**config.mk**
```make
export PLATFORM = asap7
export DESIGN_NAME = muldiv_iter_flat
export DESIGN_NICKNAME = d
export VERILOG_FILES = /design/src/rtl/muldiv_iter_if.sv /design/src/rtl/muldiv_iter.sv /design/src/flat_wrapper.sv
export SDC_FILE = /design/constraint.sdc
export NUM_CORES = 1
export LEC_CHECK = 0
export BUFFER_PORTS_ARGS = -buffer_cell BUFx2_ASAP7_75t_R
export CAP_MARGIN = 15
export CORE_ASPECT_RATIO = 1.1
export CORE_MARGIN = 1
export CORE_UTILIZATION = 35
export CORNER = TC
export CTS_CLUSTER_SIZE = 8
export DETAILED_ROUTE_END_ITERATION = 10
export GPL_ROUTABILITY_DRIVEN = 0
export PLACE_DENSITY_LB_ADDON = 0.08
export SETUP_SLACK_MARGIN = 2.0
export SLEW_MARGIN = 20
export SYNTH_ARGS = -nofsm -noshare
export SYNTH_HDL_FRONTEND = slang
export SYNTH_SLANG_ARGS = --single-unit
```
**constraint.sdc**
```tcl
# times in ps, capacitances in fF
create_clock -name clk -period 1610 [get_ports clk]
set_clock_uncertainty 5 [all_clocks]
set_input_delay 161 -clock clk [delete_from_list [all_inputs] [get_ports clk]]
set_output_delay 161 -clock clk [all_outputs]
set_load 2 [all_outputs]
```
**src/rtl/muldiv_iter_if.sv**
```systemverilog
// Issue/retire bundle between the execute stage and the iterative multiply/divide unit.
// The core drives the request side; the unit drives the response side.
interface muldiv_iter_if #(
    parameter int WIDTH = 32
);
    logic             start_valid;
    logic             start_ready;
    logic [2:0]       op;
    logic [WIDTH-1:0] a;
    logic [WIDTH-1:0] b;
    logic             flush;
    logic [WIDTH-1:0] result;
    logic             result_valid;
    logic             result_ready;
    logic             busy;

    modport master (
        output start_valid, op, a, b, flush, result_ready,
        input  start_ready, result, result_valid, busy
    );

    modport slave (
        input  start_valid, op, a, b, flush, result_ready,
        output start_ready, result, result_valid, busy
    );
endinterface

```
**src/rtl/muldiv_iter.sv**
```systemverilog
// Iterative RV32M multiply/divide: WIDTH shift-add / restoring-divide steps on magnitudes,
// followed by one sign-fix cycle; divide special cases may bypass straight to DONE.
module muldiv_iter #(
    parameter int WIDTH          = 32,
    parameter bit BYPASS_SPECIAL = 1'b1
) (
    input logic          clk,
    input logic          rst_n,
    muldiv_iter_if.slave bus
);
    localparam int            CW   = $clog2(WIDTH) + 1;
    localparam logic [CW-1:0] LAST = CW'(WIDTH - 1);

    typedef enum logic [1:0] {IDLE, CALC, FIX, DONE} state_t;

    state_t             state;
    logic [CW-1:0]      cnt;
    logic [2*WIDTH-1:0] acc;
    logic [WIDTH-1:0]   mag_b;
    logic [WIDTH-1:0]   spec_res;
    logic [2:0]         op_q;
    logic               neg;
    logic               special;

    function automatic logic [WIDTH-1:0] neg_if(input logic [WIDTH-1:0] x, input logic n);
        return n ? -x : x;
    endfunction

    logic accept, a_sgn, b_sgn, a_neg, b_neg, div_zero, div_ovf;
    always_comb begin
        accept   = bus.start_valid && bus.start_ready && !bus.flush;
        a_sgn    = (bus.op == 3'b001) || (bus.op == 3'b010) || (bus.op == 3'b100) || (bus.op == 3'b110);
        b_sgn    = (bus.op == 3'b001) || (bus.op == 3'b100) || (bus.op == 3'b110);
        a_neg    = a_sgn && bus.a[WIDTH-1];
        b_neg    = b_sgn && bus.b[WIDTH-1];
        div_zero = bus.op[2] && (bus.b == '0);
        div_ovf  = bus.op[2] && !bus.op[0] && (bus.a == {1'b1, {(WIDTH-1){1'b0}}}) && (bus.b == '1);
    end

    // Multiply keeps the multiplier in acc's low half and shifts right; divide shifts left
    // with the partial remainder in the high half and quotient bits entering at bit 0.
    logic [WIDTH:0]   mul_sum;
    logic [WIDTH:0]   rem_shift;
    logic [WIDTH-1:0] div_sub;
    logic             div_ge;
    always_comb begin
        mul_sum   = {1'b0, acc[2*WIDTH-1:WIDTH]} + (acc[0] ? {1'b0, mag_b} : '0);
        rem_shift = acc[2*WIDTH-1:WIDTH-1];
        div_ge    = rem_shift >= {1'b0, mag_b};
        div_sub   = rem_shift[WIDTH-1:0] - mag_b;
    end

    logic [2*WIDTH-1:0] prod_s;
    logic [WIDTH-1:0]   fixed;
    always_comb begin
        prod_s = neg ? -acc : acc;
        fixed  = prod_s[WIDTH-1:0];
        if (special)
            fixed = spec_res;
        else if (op_q[2])
            fixed = neg_if(op_q[1] ? acc[2*WIDTH-1:WIDTH] : acc[WIDTH-1:0], neg);
        else if (op_q[1:0] != 2'b00)
            fixed = prod_s[2*WIDTH-1:WIDTH];
    end

    always_ff @(posedge clk) begin
        if (accept) begin
            op_q     <= bus.op;
            mag_b    <= neg_if(bus.b, b_neg);
            acc      <= {{WIDTH{1'b0}}, neg_if(bus.a, a_neg)};
            neg      <= (bus.op[2] && bus.op[1]) ? a_neg : (a_neg ^ b_neg);
            special  <= div_zero || div_ovf;
            spec_res <= div_zero ? (bus.op[1] ? bus.a : '1) : (bus.op[1] ? '0 : bus.a);
        end else if (state == CALC) begin
            if (op_q[2])
                acc <= div_ge ? {div_sub, acc[WIDTH-2:0], 1'b1}
                              : {rem_shift[WIDTH-1:0], acc[WIDTH-2:0], 1'b0};
            else
                acc <= {mul_sum, acc[WIDTH-1:1]};
        end
    end

    always_ff @(posedge clk or negedge rst_n) begin
        if (!rst_n) begin
            state            <= IDLE;
            cnt              <= '0;
            bus.result       <= '0;
            bus.result_valid <= 1'b0;
            bus.busy         <= 1'b0;
            bus.start_ready  <= 1'b1;
        end else if (bus.flush) begin
            state            <= IDLE;
            cnt              <= '0;
            bus.result_valid <= 1'b0;
            bus.busy         <= 1'b0;
            bus.start_ready  <= 1'b1;
        end else begin
            case (state)
                IDLE: if (bus.start_valid) begin
                    cnt             <= '0;
                    bus.busy        <= 1'b1;
                    bus.start_ready <= 1'b0;
                    state           <= (BYPASS_SPECIAL && (div_zero || div_ovf)) ? DONE : CALC;
                end
                CALC: begin
                    if (cnt == LAST) begin
                        cnt   <= '0;
                        state <= FIX;
                    end else begin
                        cnt <= cnt + 1'b1;
                    end
                end
                FIX: begin
                    bus.result       <= fixed;
                    bus.result_valid <= 1'b1;
                    state            <= DONE;
                end
                DONE: begin
                    // Bypassed special cases arrive here without a result yet.
                    if (!bus.result_valid) begin
                        bus.result       <= spec_res;
                        bus.result_valid <= 1'b1;
                    end else if (bus.result_ready) begin
                        bus.result_valid <= 1'b0;
                        bus.busy         <= 1'b0;
                        bus.start_ready  <= 1'b1;
                        state            <= IDLE;
                    end
                end
                default: state <= IDLE;
            endcase
        end
    end
endmodule

```
**src/flat_wrapper.sv**
```systemverilog
// flat-port wrapper written by rule: the top's interface ports become plain ports
module muldiv_iter_flat 
#(
    parameter int WIDTH          = 32,
    parameter bit BYPASS_SPECIAL = 1'b1
)
  (clk, rst_n, bus_start_valid, bus_op, bus_a, bus_b, bus_flush, bus_result_ready, bus_start_ready, bus_result, bus_result_valid, bus_busy);
  muldiv_iter_if #(.WIDTH(WIDTH)) bus_i ();
  input logic clk;
  input logic rst_n;
  input wire logic [$bits(bus_i.start_valid)-1:0] bus_start_valid;
  input wire logic [$bits(bus_i.op)-1:0] bus_op;
  input wire logic [$bits(bus_i.a)-1:0] bus_a;
  input wire logic [$bits(bus_i.b)-1:0] bus_b;
  input wire logic [$bits(bus_i.flush)-1:0] bus_flush;
  input wire logic [$bits(bus_i.result_ready)-1:0] bus_result_ready;
  output wire logic [$bits(bus_i.start_ready)-1:0] bus_start_ready;
  output wire logic [$bits(bus_i.result)-1:0] bus_result;
  output wire logic [$bits(bus_i.result_valid)-1:0] bus_result_valid;
  output wire logic [$bits(bus_i.busy)-1:0] bus_busy;
  assign bus_i.start_valid = bus_start_valid;
  assign bus_i.op = bus_op;
  assign bus_i.a = bus_a;
  assign bus_i.b = bus_b;
  assign bus_i.flush = bus_flush;
  assign bus_i.result_ready = bus_result_ready;
  assign bus_start_ready = bus_i.start_ready;
  assign bus_result = bus_i.result;
  assign bus_result_valid = bus_i.result_valid;
  assign bus_busy = bus_i.busy;
  muldiv_iter #(.WIDTH(WIDTH), .BYPASS_SPECIAL(BYPASS_SPECIAL)) u_core (.clk(clk), .rst_n(rst_n), .bus(bus_i));
endmodule
```
==> impl_metrics.prom, run 1 <==
# TYPE chip_impl_metric gauge
chip_impl_metric{name="synth-async-reset-ratio",unit="%"} 24.4
chip_impl_metric{name="dp.cells",unit=""} 2726
chip_impl_metric{name="postCtsResizedCells",unit=""} 0
chip_impl_info{name="critPathKind",value="register to register"} 1
chip_impl_metric{name="synth.ff_latch_count",unit=""} 176
chip_impl_info{name="rr_startpoint",value="u_core.acc[0]"} 1
chip_impl_info{name="synth.area.top_cells",value="DFFHQNx1 13%, XNOR2x2 13%, AO21x1 8.9%"} 1
chip_impl_metric{name="setup_viol",unit=""} 0
chip_impl_info{name="tritoncts",value="done"} 1
chip_impl_metric{name="core_area",unit="um^2"} 824
chip_impl_metric{name="regArea",unit="um^2"} 55.2
chip_impl_metric{name="multiInputGateArea",unit="um^2"} 215
chip_impl_metric{name="residual_antenna_violating_net_count_after_detailed_routing",unit=""} 0
chip_impl_metric{name="synth_top_area_share",unit="%"} 13.3
chip_impl_metric{name="effective_utilization_at_floorplan",unit="%"} 35.4
chip_impl_info{name="whs_endpoint",value="u_core.bus.result[28]"} 1
chip_impl_metric{name="worst_ep_arrival_time",unit="ps"} 738
chip_impl_metric{name="leakagePower",unit="nW"} 240
chip_impl_metric{name="finalCritPeriodShare",unit="%"} 42.0
chip_impl_metric{name="dieWidth",unit="um"} 29.5
chip_impl_metric{name="syn_area",unit="um^2"} 292
chip_impl_metric{name="postCtsSetupRepairBufs",unit=""} 0
chip_impl_metric{name="timing.critical_path.required",unit="ps"} 1672
chip_impl_metric{name="grt-ovfl-total",unit=""} 0
chip_impl_metric{name="yosysSeqAreaShare",unit="%"} 18.9
chip_impl_metric{name="max_slew.worst_pin.slew",unit="ps"} 227
chip_impl_info{name="ctsRootBufferMaster",value="BUFx8"} 1
chip_impl_info{name="hold_start",value="u_core.bus.result[28]"} 1
chip_impl_metric{name="numCtsBuffers",unit=""} 17
chip_impl_info{name="run_status",value="finished, final reports clean"} 1
chip_impl_info{name="grt_setup_unrepaired",value="false"} 1
chip_impl_metric{name="post_synth.cell_area_avg",unit="um^2"} 0.117
chip_impl_metric{name="fin_tns_setup",unit="ps"} 0
chip_impl_metric{name="ctsHtreeMaxLevel",unit=""} 4
chip_impl_metric{name="first_pass_iteration_count_of_the_detailed_router",unit=""} 4
chip_impl_info{name="timing.rr.end",value="u_core.acc[60]"} 1
chip_impl_metric{name="drt_first_iter_violations",unit=""} 549
chip_impl_metric{name="max_slew_margin",unit="%"} 29.2
chip_impl_metric{name="cts_num_sinks",unit=""} 176
chip_impl_info{name="count_leader_synth",value="AO21x1"} 1
chip_impl_metric{name="finalMaxSlewViolations",unit=""} 0
chip_impl_metric{name="total_via_count_after_detailed_routing",unit=""} 23627
chip_impl_metric{name="cts_hold_buf",unit=""} 0
chip_impl_metric{name="detail_route.vias_per_cell",unit=""} 8.56
chip_impl_metric{name="worstPathMaxFanout",unit=""} 69
chip_impl_metric{name="fin_cells",unit=""} 2759
chip_impl_info{name="synth.top_cells.by_count",value="296 x AO21x1, 237 x XNOR2x2, 200 x BUFx2"} 1
chip_impl_metric{name="peak_freq",unit="MHz"} 1480
chip_impl_metric{name="setup_ws",unit="ps"} 934
chip_impl_metric{name="layout-drive-gt1-share",unit="%"} 43.7
chip_impl_metric{name="dp_hpwl",unit="um"} 6870
chip_impl_metric{name="drcViolationCount",unit=""} 0
chip_impl_metric{name="clk_latency",unit="ps"} 98
chip_impl_metric{name="dieHeight",unit="um"} 32.3
chip_impl_metric{name="fp-row-count",unit=""} 111
chip_impl_info{name="critical_path.endpoint_type",value="register"} 1
chip_impl_metric{name="layout.filler_cells",unit=""} 4312
chip_impl_metric{name="grt_use_total",unit="%"} 11.5
chip_impl_metric{name="netlist-cell-type-count",unit=""} 45
chip_impl_info{name="worstHoldPathType",value="register to register"} 1
chip_impl_info{name="yosysTopAreaCell",value="DFFHQNx1"} 1
chip_impl_metric{name="synth_warnings",unit=""} 1
chip_impl_info{name="startpoint_type",value="register"} 1
chip_impl_metric{name="timing.reg2reg.worst_path_depth",unit=""} 11
chip_impl_metric{name="power.ir.vdd_worst",unit="mV"} 1.58
chip_impl_metric{name="maximum_number_of_pins_on_one_net_before_global_route_repair",unit=""} 100
chip_impl_metric{name="final_hold_violations",unit=""} 0
chip_impl_metric{name="drt_wl_total",unit="um"} 9370
chip_impl_metric{name="antenna_cells_inserted",unit=""} 0
chip_impl_metric{name="placement.io_buffers",unit=""} 106
chip_impl_metric{name="min_path_cells",unit=""} 1
chip_impl_metric{name="num_io_pins",unit=""} 107
chip_impl_metric{name="clock_tree.buffer_depth",unit=""} 2
chip_impl_metric{name="synthCells",unit=""} 2490
chip_impl_metric{name="num-nets-final",unit=""} 2542
chip_impl_metric{name="register_to_register_setup_slack",unit="ps"} 934
chip_impl_metric{name="dpl_worst_slack",unit="ps"} 906
chip_impl_metric{name="area_enclosed_by_the_die_boundary",unit="um^2"} 954
chip_impl_info{name="synthFlopType",value="DFFHQNx1"} 1
chip_impl_metric{name="number_of_global_route_vias_before_repair",unit=""} 20513
chip_impl_metric{name="grt_pass1_wl",unit="um"} 13200
chip_impl_metric{name="detail_route.wl_per_cell",unit="um"} 3.40
chip_impl_metric{name="post_synthesis_to_final_layout_area_growth",unit="%"} 4.17
chip_impl_metric{name="min_period",unit="ps"} 676
chip_impl_metric{name="power.density_cell_area",unit="nW/um^2"} 5320
chip_impl_metric{name="drv_cap",unit=""} 0
chip_impl_metric{name="cts.reportedPaths.clkPinSlew",unit="ps"} 18
==> critical path, stage by stage, from the launching register on <==
cell and delay (ps):
DFFHQNx3 132, BUFx3 112, NOR3x1 51, OR4x1 51
AO31x2 25, OA221x2 36, OA222x2 44, OA221x2 48
OR3x1 35, OA211x2 39, XNOR2x2 30, OA211x2 25
==> sequential cells by signal, summed over array words and instances (netlist names) <==
register / flops
u_core.special: 1
u_core.mag_b: 32
u_core.spec_res: 32
u_core.op_q: 3
u_core.state: 2
u_core.bus.result: 32
u_core.bus.result_valid: 1
u_core.cnt: 6
u_core.neg: 1
u_core.acc: 64
u_core.bus.busy: 1
u_core.bus.start_ready: 1
==> final cells by class <==
cell class                 count  area share, %
clock buffer                  20           1.87
tap                          278           2.67
timing repair buffer         125           3.26
clock inverter                12          0.652
multi-input combinational   1951           70.6
sequential                   176           18.1
inverter                     154           2.22
tie                           43          0.618
==> power breakdown <==
part / switching [mW] / leakage (nW) / total [mW] / internal [mW]
Sequential: 0.147 / 38.3 / 0.372 / 0.224
Combinational: 0.495 / 191 / 1.10 / 0.607
Clock: 0.0647 / 10.4 / 0.144 / 0.0791
Total: 0.707 / 240 / 1.62 / 0.910
==> per-stage QoR <==
| stage | power [mW] | utilization [%] | hold WS, ps | instance area, um^2 |
|---|---|---|---|---|
| after floorplan | 1.32 | - | 50.1 | 294 |
| after CTS | 1.61 | 36.9 | 52.4 | 304 |
| after global placement | 1.47 | 35.9 | 52.5 | 296 |
| after detailed placement | 1.47 | 35.9 | 52.8 | 296 |
| final | 1.62 | 36.9 | 52.4 | 304 |
| after global routing | 1.67 | 36.9 | 54.4 | 304 |
==> per-layer routing <==
layer / wire length, um / part of all wire (%) / up-vias / GRT usage, %
M6: 0 / 0 / 0 / 0
M4: 473 / 5.0 / 140 / 1.49
M7: 0 / 0 / - / 0
M1: - / - / 8699 / -
M3: 4890 / 52 / 1080 / 25.1
M2: 3810 / 41 / 13706 / 26.6
M5: 197 / 2.1 / 2 / 2.18
==> kinds of logic after synthesis <==
| kind of cell | Yosys count | share of synthesized area [%] |
|---|---|---|
| compound gates | 779 | 29.1 |
| xor+xnor | 275 | 15.1 |
| fa+ha+maj | 74 | 3.38 |
| buf+inv | 362 | 7.60 |
| flops | 176 | 18.9 |
| other cells | 1 | 0.0150 |
| simple gates | 823 | 25.9 |
==> worst max-delay path by stage <==
stage	startpoint	endpoint	cells after the start
floorplan	u_core.acc[0]	u_core.acc[59]	18
global placement	bus_b[3]	u_core.state[1]	12
detailed placement	bus_b[3]	u_core.state[1]	12
CTS	u_core.acc[0]	u_core.acc[60]	11
global route	u_core.acc[0]	u_core.acc[60]	11
finish	u_core.acc[0]	u_core.acc[60]	11
==> cells in the final DEF, fill, tap and decap left out, types with 12 or more instances in the layout <==
cell / synthesis / routed
NOR2x1: 66 / 66
OR3x1: 94 / 94
AOI21x1: 45 / 45
INVx1: 154 / 153
AO221x1: 33 / 33
AND5x1: 22 / 22
BUFx16f: 0 / 16
OR4x1: 40 / 40
XOR2x2: 36 / 36
DFFHQNx1: 133 / 130
XNOR2x2: 237 / 237
OR5x1: 19 / 19
AO22x1: 17 / 17
OA21x2: 194 / 194
AND3x1: 128 / 128
OA211x2: 82 / 82
OA22x2: 12 / 12
AND4x1: 47 / 47
DFFASRHQNx1: 43 / 43
OAI21x1: 29 / 29
AO21x1: 296 / 296
NAND2x1: 134 / 134
BUFx3: 5 / 15
AO32x1: 16 / 16
MAJx2: 72 / 72
TIEHIx1: 1 / 43
AND2x2: 188 / 188
BUFx2: 200 / 107
OR2x2: 70 / 70
(Power assumes the default switching activity.)
==> run 2: changes to the inputs <==
Clock period 1610 ps to 593 ps, I/O delays scaled along.
==> impl_metrics.prom, run 2 (synthesized netlist as in run 1, its figures left out) <==
# TYPE chip_impl_metric gauge
chip_impl_metric{name="multiInputGateArea",unit="um^2"} 215
chip_impl_metric{name="clk_latency",unit="ps"} 88
chip_impl_metric{name="power.switching",unit="mW"} 1.96
chip_impl_metric{name="antenna_cells_inserted",unit=""} 0
chip_impl_info{name="critPathKind",value="register to register"} 1
chip_impl_metric{name="dpl_worst_slack",unit="ps"} 24.7
chip_impl_metric{name="seq_power_share",unit="%"} 18.4
chip_impl_metric{name="worst_ep_arrival_time",unit="ps"} 638
chip_impl_metric{name="post_synthesis_to_final_layout_area_growth",unit="%"} 7.11
chip_impl_metric{name="regArea",unit="um^2"} 55.2
chip_impl_metric{name="drcViolationCount",unit=""} 0
chip_impl_info{name="crit_path_start",value="u_core.acc[0]"} 1
chip_impl_metric{name="effective_utilization_at_floorplan",unit="%"} 35.4
chip_impl_metric{name="cts.reportedPaths.clkPinSlew",unit="ps"} 17
chip_impl_metric{name="timing.reg2reg.worst_path_depth",unit=""} 11
chip_impl_metric{name="grt_use_total",unit="%"} 11.8
chip_impl_metric{name="setup_viol",unit=""} 0
chip_impl_metric{name="leakagePower",unit="nW"} 251
chip_impl_metric{name="power.ir.vdd_worst",unit="mV"} 4.61
chip_impl_metric{name="detail_route.wl_per_cell",unit="um"} 3.37
chip_impl_metric{name="cts_num_sinks",unit=""} 176
chip_impl_metric{name="drt_wl_total",unit="um"} 9630
chip_impl_info{name="max_flop_register",value="u_core.acc"} 1
chip_impl_metric{name="fin_cells",unit=""} 2854
chip_impl_info{name="final_common_cell",value="AO21x1"} 1
chip_impl_info{name="timing.rr.end",value="u_core.acc[59]"} 1
chip_impl_metric{name="p_int",unit="mW"} 2.55
chip_impl_metric{name="dp.cells",unit=""} 2811
chip_impl_metric{name="fin_tns_setup",unit="ps"} 0
chip_impl_info{name="critical_path.endpoint_type",value="register"} 1
chip_impl_metric{name="sum_of_m4_wire_segment_lengths_after_detailed_routing",unit="um"} 531
chip_impl_metric{name="finalMaxSlewViolations",unit=""} 0
chip_impl_metric{name="dieWidth",unit="um"} 29.5
chip_impl_metric{name="core_area",unit="um^2"} 824
chip_impl_metric{name="ctsHtreeMaxLevel",unit=""} 4
chip_impl_info{name="tritoncts",value="done"} 1
chip_impl_metric{name="power.clock.fraction",unit="%"} 8.9
chip_impl_metric{name="cp_num_buf_inv",unit=""} 2
chip_impl_metric{name="layout-drive-gt1-share",unit="%"} 45.7
chip_impl_metric{name="num_io_pins",unit=""} 107
chip_impl_metric{name="worstPathMaxFanout",unit=""} 45
chip_impl_metric{name="area_enclosed_by_the_die_boundary",unit="um^2"} 954
chip_impl_metric{name="numCtsBuffers",unit=""} 17
chip_impl_metric{name="dp_hpwl",unit="um"} 7350
chip_impl_metric{name="worst-path-stages",unit=""} 11
chip_impl_metric{name="num-nets-final",unit=""} 2637
chip_impl_metric{name="total_via_count_after_detailed_routing",unit=""} 24027
chip_impl_metric{name="placement.io_buffers",unit=""} 106
chip_impl_metric{name="fp-row-count",unit=""} 111
chip_impl_metric{name="grt-ovfl-total",unit=""} 0
chip_impl_metric{name="max_slew.worst_pin.slew",unit="ps"} 231
chip_impl_metric{name="utilization_of_the_core_after_routing",unit="%"} 38.0
chip_impl_metric{name="first_pass_iteration_count_of_the_detailed_router",unit=""} 6
chip_impl_metric{name="drt_first_iter_violations",unit=""} 488
chip_impl_metric{name="drv_cap",unit=""} 0
chip_impl_metric{name="finalCritPeriodShare",unit="%"} 95.5
chip_impl_metric{name="number_of_global_route_vias_before_repair",unit=""} 21213
chip_impl_metric{name="m2Wirelength",unit="um"} 3760
chip_impl_metric{name="number_of_flip_flops_under_the_largest_register_name",unit=""} 64
chip_impl_metric{name="grt_pass1_wl",unit="um"} 13500
chip_impl_info{name="rr_startpoint",value="u_core.acc[0]"} 1
chip_impl_metric{name="timing.critical_path.slowest_cell_delay",unit="ps"} 90
chip_impl_metric{name="power.density_cell_area",unit="nW/um^2"} 14400
chip_impl_metric{name="register_to_register_setup_slack",unit="ps"} 27
chip_impl_info{name="run_status",value="finished, final reports clean"} 1
chip_impl_info{name="timing.critical_path.cells",value="BUFx6f -> BUFx6f -> OR5x1 -> AND3x1 -> AO21x1 -> AO32x1 -> OA31x2 -> OA211x2 -> OA211x2 -> OR5x1 -> OA21x2"} 1
chip_impl_metric{name="postCtsResizedCells",unit=""} 0
chip_impl_metric{name="residual_antenna_violating_net_count_after_detailed_routing",unit=""} 0
chip_impl_info{name="worstHoldPathType",value="input port to register"} 1
chip_impl_metric{name="wl_m3",unit="um"} 5140
chip_impl_metric{name="max_slew_margin",unit="%"} 27.7
chip_impl_metric{name="power_frac_comb",unit="%"} 72.6
chip_impl_metric{name="timing.critical_path.required",unit="ps"} 665
chip_impl_info{name="grt_setup_unrepaired",value="false"} 1
chip_impl_info{name="timing.critical_path.to",value="u_core.acc[59]"} 1
chip_impl_info{name="ctsRootBufferMaster",value="BUFx8"} 1
chip_impl_info{name="crit_path_top_delay_cell",value="DFFHQNx3"} 1
chip_impl_metric{name="power.switching_fraction",unit="%"} 43.4
chip_impl_info{name="most_used_cells_in_the_layout_excluding_fill_and_tap_cells",value="296 x AO21x1, 237 x XNOR2x2, 194 x OA21x2"} 1
chip_impl_metric{name="detail_route.vias_per_cell",unit=""} 8.42
chip_impl_metric{name="setup_ws",unit="ps"} 26.8
chip_impl_metric{name="min_period",unit="ps"} 566
chip_impl_metric{name="layout.filler_cells",unit=""} 4312
chip_impl_metric{name="maximum_number_of_pins_on_one_net_before_global_route_repair",unit=""} 96
chip_impl_metric{name="clock_tree.buffer_depth",unit=""} 2
chip_impl_metric{name="final_hold_violations",unit=""} 0
chip_impl_info{name="maxUsedRoutingLayer",value="M7"} 1
chip_impl_metric{name="dieHeight",unit="um"} 32.3
chip_impl_info{name="startpoint_type",value="register"} 1
chip_impl_info{name="critPathTopFamily",value="compound AO/OA/AOI/OAI gates"} 1
chip_impl_metric{name="peak_freq",unit="MHz"} 1770
## run 2: cell types whose count changed in the layout (fill, tap and decap cells not counted), sizes merged
cell  previous run  this run
INV            162       161
BUF            145       241
## run 2: worst min-delay path by stage
| stage | slack (ps) | to | cells after the start | from |
|---|---|---|---|---|
| 2_1_floorplan | 28 | u_core.bus.start_ready | 0 | rst_n |
| 3_3_place_gp | 52 | u_core.bus.result[19] | 1 | u_core.bus.result[19] |
| 3_5_place_dp | 52 | u_core.bus.result[19] | 1 | u_core.bus.result[19] |
| 4_1_cts | 0.7 | u_core.mag_b[14] | 3 | bus_b[14] |
| 5_1_grt | 0.7 | u_core.mag_b[14] | 3 | bus_b[14] |
| 6_report | 4 | u_core.mag_b[14] | 3 | bus_b[14] |
## run 2: what timing repair did
| action | CTS | global route |
|---|---|---|
| hold buffers | 9 | 0 |
| setup endpoints to repair | 0 | 0 |
| setup buffers | 0 | 0 |
| hold endpoints to repair | 11 | 0 |
## run 2: cell type report
class / instances / area share, %
Multi-Input combinational cell: 1951 / 68.6
Sequential cell: 176 / 17.6
Timing Repair Buffer: 220 / 5.80
Tap cell: 278 / 2.59
Inverter: 154 / 2.16
Clock buffer: 21 / 1.92
Clock inverter: 11 / 0.639
Tie cell: 43 / 0.601
## run 2: stage by stage
step                cell area, um^2  total power [mW]  hold WS, ps
global route                    313              4.66        0.662
global placement                304              4.09         52.3
CTS                             312              4.50        0.703
floorplan                       294              3.60         27.6
detailed placement              304              4.09         51.9
finish                          313              4.51         3.92
## run 2: layer usage
metal / track usage [%] / vias to the layer above
M6: 0.0196 / 2
M5: 1.93 / 4
M1: - / 8889
M3: 26.6 / 1091
M2: 26.5 / 13926
M4: 1.61 / 115
M7: 0.210 / -
## run 2: tightest hold or removal path, cell delays in order
cell and delay (ps):
BUFx2 22, AOI211x1 14, AOI211x1 12
## run 2: power by group through the flow
stage | clock, mW | combinational (mW) | sequential [mW]
floorplan | 0 | 2.88 | 0.725
global placement | 0 | 3.25 | 0.841
detailed placement | 0 | 3.25 | 0.841
CTS | 0.409 | 3.26 | 0.830
global route | 0.421 | 3.39 | 0.843
finish | 0.403 | 3.27 | 0.831
==> run 3: changes to the inputs <==
Clock period 593 ps to 680 ps, I/O delays scaled along.
==> impl_metrics.prom, run 3 (synthesized netlist as in run 1, its figures left out) <==
# TYPE chip_impl_metric gauge
chip_impl_metric{name="numCtsBuffers",unit=""} 17
chip_impl_info{name="ctsRootBufferMaster",value="BUFx8"} 1
chip_impl_info{name="max_flop_register",value="u_core.acc"} 1
chip_impl_metric{name="maximum_number_of_pins_on_one_net_before_global_route_repair",unit=""} 82
chip_impl_metric{name="num-nets-final",unit=""} 2588
chip_impl_metric{name="worst_ep_arrival_time",unit="ps"} 663
chip_impl_metric{name="drv_cap",unit=""} 0
chip_impl_metric{name="cts_num_sinks",unit=""} 176
chip_impl_metric{name="dp.cells",unit=""} 2772
chip_impl_metric{name="fin_tns_setup",unit="ps"} 0
chip_impl_metric{name="regArea",unit="um^2"} 55.2
chip_impl_metric{name="area_enclosed_by_the_die_boundary",unit="um^2"} 954
chip_impl_metric{name="utilization_of_the_core_after_routing",unit="%"} 37.6
chip_impl_metric{name="worstPathMaxFanout",unit=""} 68
chip_impl_metric{name="clock_tree.buffer_depth",unit=""} 2
chip_impl_info{name="hold_start",value="bus_op[0]"} 1
chip_impl_metric{name="dieWidth",unit="um"} 29.5
chip_impl_metric{name="fp-row-count",unit=""} 111
chip_impl_metric{name="grt_use_total",unit="%"} 11.6
chip_impl_metric{name="residual_antenna_violating_net_count_after_detailed_routing",unit=""} 0
chip_impl_metric{name="layout.filler_cells",unit=""} 4255
chip_impl_metric{name="timing.hold.ws",unit="ps"} 4.66
chip_impl_metric{name="finalCritPeriodShare",unit="%"} 87.4
chip_impl_metric{name="min_period",unit="ps"} 594
chip_impl_metric{name="peak_freq",unit="MHz"} 1680
chip_impl_metric{name="drcViolationCount",unit=""} 0
chip_impl_metric{name="finalMaxSlewViolations",unit=""} 0
chip_impl_metric{name="fin_cells",unit=""} 2805
chip_impl_metric{name="detail_route.wl_per_cell",unit="um"} 3.39
chip_impl_metric{name="ctsHtreeMaxLevel",unit=""} 4
chip_impl_metric{name="leakagePower",unit="nW"} 248
chip_impl_metric{name="postCtsSetupRepairBufs",unit=""} 0
chip_impl_info{name="rr_startpoint",value="u_core.acc[0]"} 1
chip_impl_info{name="critPathKind",value="register to register"} 1
chip_impl_info{name="run_status",value="finished, final reports clean"} 1
chip_impl_info{name="grt_setup_unrepaired",value="false"} 1
chip_impl_metric{name="placement.io_buffers",unit=""} 106
chip_impl_metric{name="grt_pass1_wl",unit="um"} 13300
chip_impl_metric{name="sum_of_m4_wire_segment_lengths_after_detailed_routing",unit="um"} 562
chip_impl_info{name="worstHoldPathType",value="input port to register"} 1
chip_impl_metric{name="max_slew.worst_pin.slew",unit="ps"} 245
chip_impl_metric{name="min_path_cells",unit=""} 2
chip_impl_metric{name="dp_hpwl",unit="um"} 7160
chip_impl_metric{name="setup_viol",unit=""} 0
chip_impl_metric{name="core_area",unit="um^2"} 824
chip_impl_metric{name="grt-ovfl-total",unit=""} 0
chip_impl_metric{name="multiInputGateArea",unit="um^2"} 215
chip_impl_metric{name="post_dp_cell_area",unit="um^2"} 300
chip_impl_metric{name="stdcell_area",unit="um^2"} 310
chip_impl_metric{name="register_to_register_setup_slack",unit="ps"} 86
chip_impl_metric{name="cts_hold_buf",unit=""} 1
chip_impl_metric{name="power.density_cell_area",unit="nW/um^2"} 12700
chip_impl_metric{name="final_hold_violations",unit=""} 0
chip_impl_metric{name="cts.reportedPaths.clkPinSlew",unit="ps"} 16
chip_impl_metric{name="postCtsResizedCells",unit=""} 0
chip_impl_metric{name="setup_ws",unit="ps"} 85.9
chip_impl_metric{name="timing.reg2reg.worst_path_depth",unit=""} 10
chip_impl_metric{name="clk_latency",unit="ps"} 91
chip_impl_info{name="final_common_cell",value="AO21x1"} 1
chip_impl_info{name="whs_endpoint",value="u_core.op_q[0]"} 1
chip_impl_metric{name="effective_utilization_at_floorplan",unit="%"} 35.4
chip_impl_metric{name="total_via_count_after_detailed_routing",unit=""} 23876
chip_impl_info{name="startpoint_type",value="register"} 1
chip_impl_metric{name="wl_m3",unit="um"} 5030
chip_impl_metric{name="antenna_cells_inserted",unit=""} 0
chip_impl_metric{name="number_of_flip_flops_under_the_largest_register_name",unit=""} 64
chip_impl_metric{name="post_synthesis_to_final_layout_area_growth",unit="%"} 6.13
chip_impl_metric{name="dpl_worst_slack",unit="ps"} 105
chip_impl_metric{name="report.power.total",unit="mW"} 3.94
chip_impl_metric{name="num_io_pins",unit=""} 107
chip_impl_metric{name="power.ir.vdd_worst",unit="mV"} 4.59
chip_impl_metric{name="m2Wirelength",unit="um"} 3660
chip_impl_info{name="timing.rr.end",value="u_core.acc[59]"} 1
chip_impl_metric{name="drt_first_iter_violations",unit=""} 509
chip_impl_info{name="most_used_cells_in_the_layout_excluding_fill_and_tap_cells",value="296 x AO21x1, 237 x XNOR2x2, 194 x OA21x2"} 1
chip_impl_metric{name="drt_wl_total",unit="um"} 9500
chip_impl_metric{name="detail_route.vias_per_cell",unit=""} 8.51
chip_impl_metric{name="timing.critical_path.required",unit="ps"} 749
chip_impl_metric{name="number_of_global_route_vias_before_repair",unit=""} 20884
chip_impl_metric{name="first_pass_iteration_count_of_the_detailed_router",unit=""} 4
chip_impl_info{name="critical_path.endpoint_type",value="register"} 1
chip_impl_info{name="tritoncts",value="done"} 1
chip_impl_metric{name="layout-drive-gt1-share",unit="%"} 44.7
chip_impl_metric{name="max_slew_margin",unit="%"} 23.4
chip_impl_metric{name="dieHeight",unit="um"} 32.3
[run 3: cell types whose count changed in the layout (fill, tap and decap cells not counted), sizes merged]
cell,change
BUF,-46
INV,-3
[run 3: layout make-up]
cell class	count	area share (%)
flip-flops and latches	176	17.8
repair buffers	171	4.51
inverters	154	2.18
tie cells	43	0.607
multi-input cells	1951	69.3
well taps	278	2.62
clock inverters	8	0.546
clock buffers	24	2.47
[run 3: report_power, final]
group          leakage, nW  switching, mW  internal, mW
Sequential            38.3          0.259         0.531
Clock                 13.2          0.153         0.250
Combinational          196           1.28          1.47
[run 3: how the worst max path moves through the flow]
stage / cells after the start / from / slack [ps] / to
2_1_floorplan: 18 / u_core.acc[0] / 40 / u_core.acc[59]
3_3_place_gp: 11 / bus_b[3] / 110 / u_core.spec_res[30]
3_5_place_dp: 11 / bus_b[3] / 105 / u_core.spec_res[25]
4_1_cts: 11 / u_core.acc[33] / 119 / u_core.acc[53]
5_1_grt: 11 / u_core.acc[0] / 94 / u_core.acc[59]
6_report: 10 / u_core.acc[0] / 86 / u_core.acc[59]
[run 3: metal layers]
metal / up-vias / global-route usage [%] / part of all wire, %
M7: - / 0.0350 / 0.021
M6: 2 / 0 / 0
M5: 3 / 2.49 / 2.6
M4: 161 / 1.94 / 5.9
M3: 1184 / 25.9 / 53
M2: 13734 / 25.7 / 39
M1: 8792 / - / -
[run 3: critical path, stage by stage, from the launching register on]
cell      delay [ps]
DFFHQNx3         115
BUFx6f            48
OR5x1             72
AND3x1            26
AO21x1            25
AO32x1            34
OA31x2            28
OA211x2           45
OA211x2           35
OR5x1             45
OA21x2            25
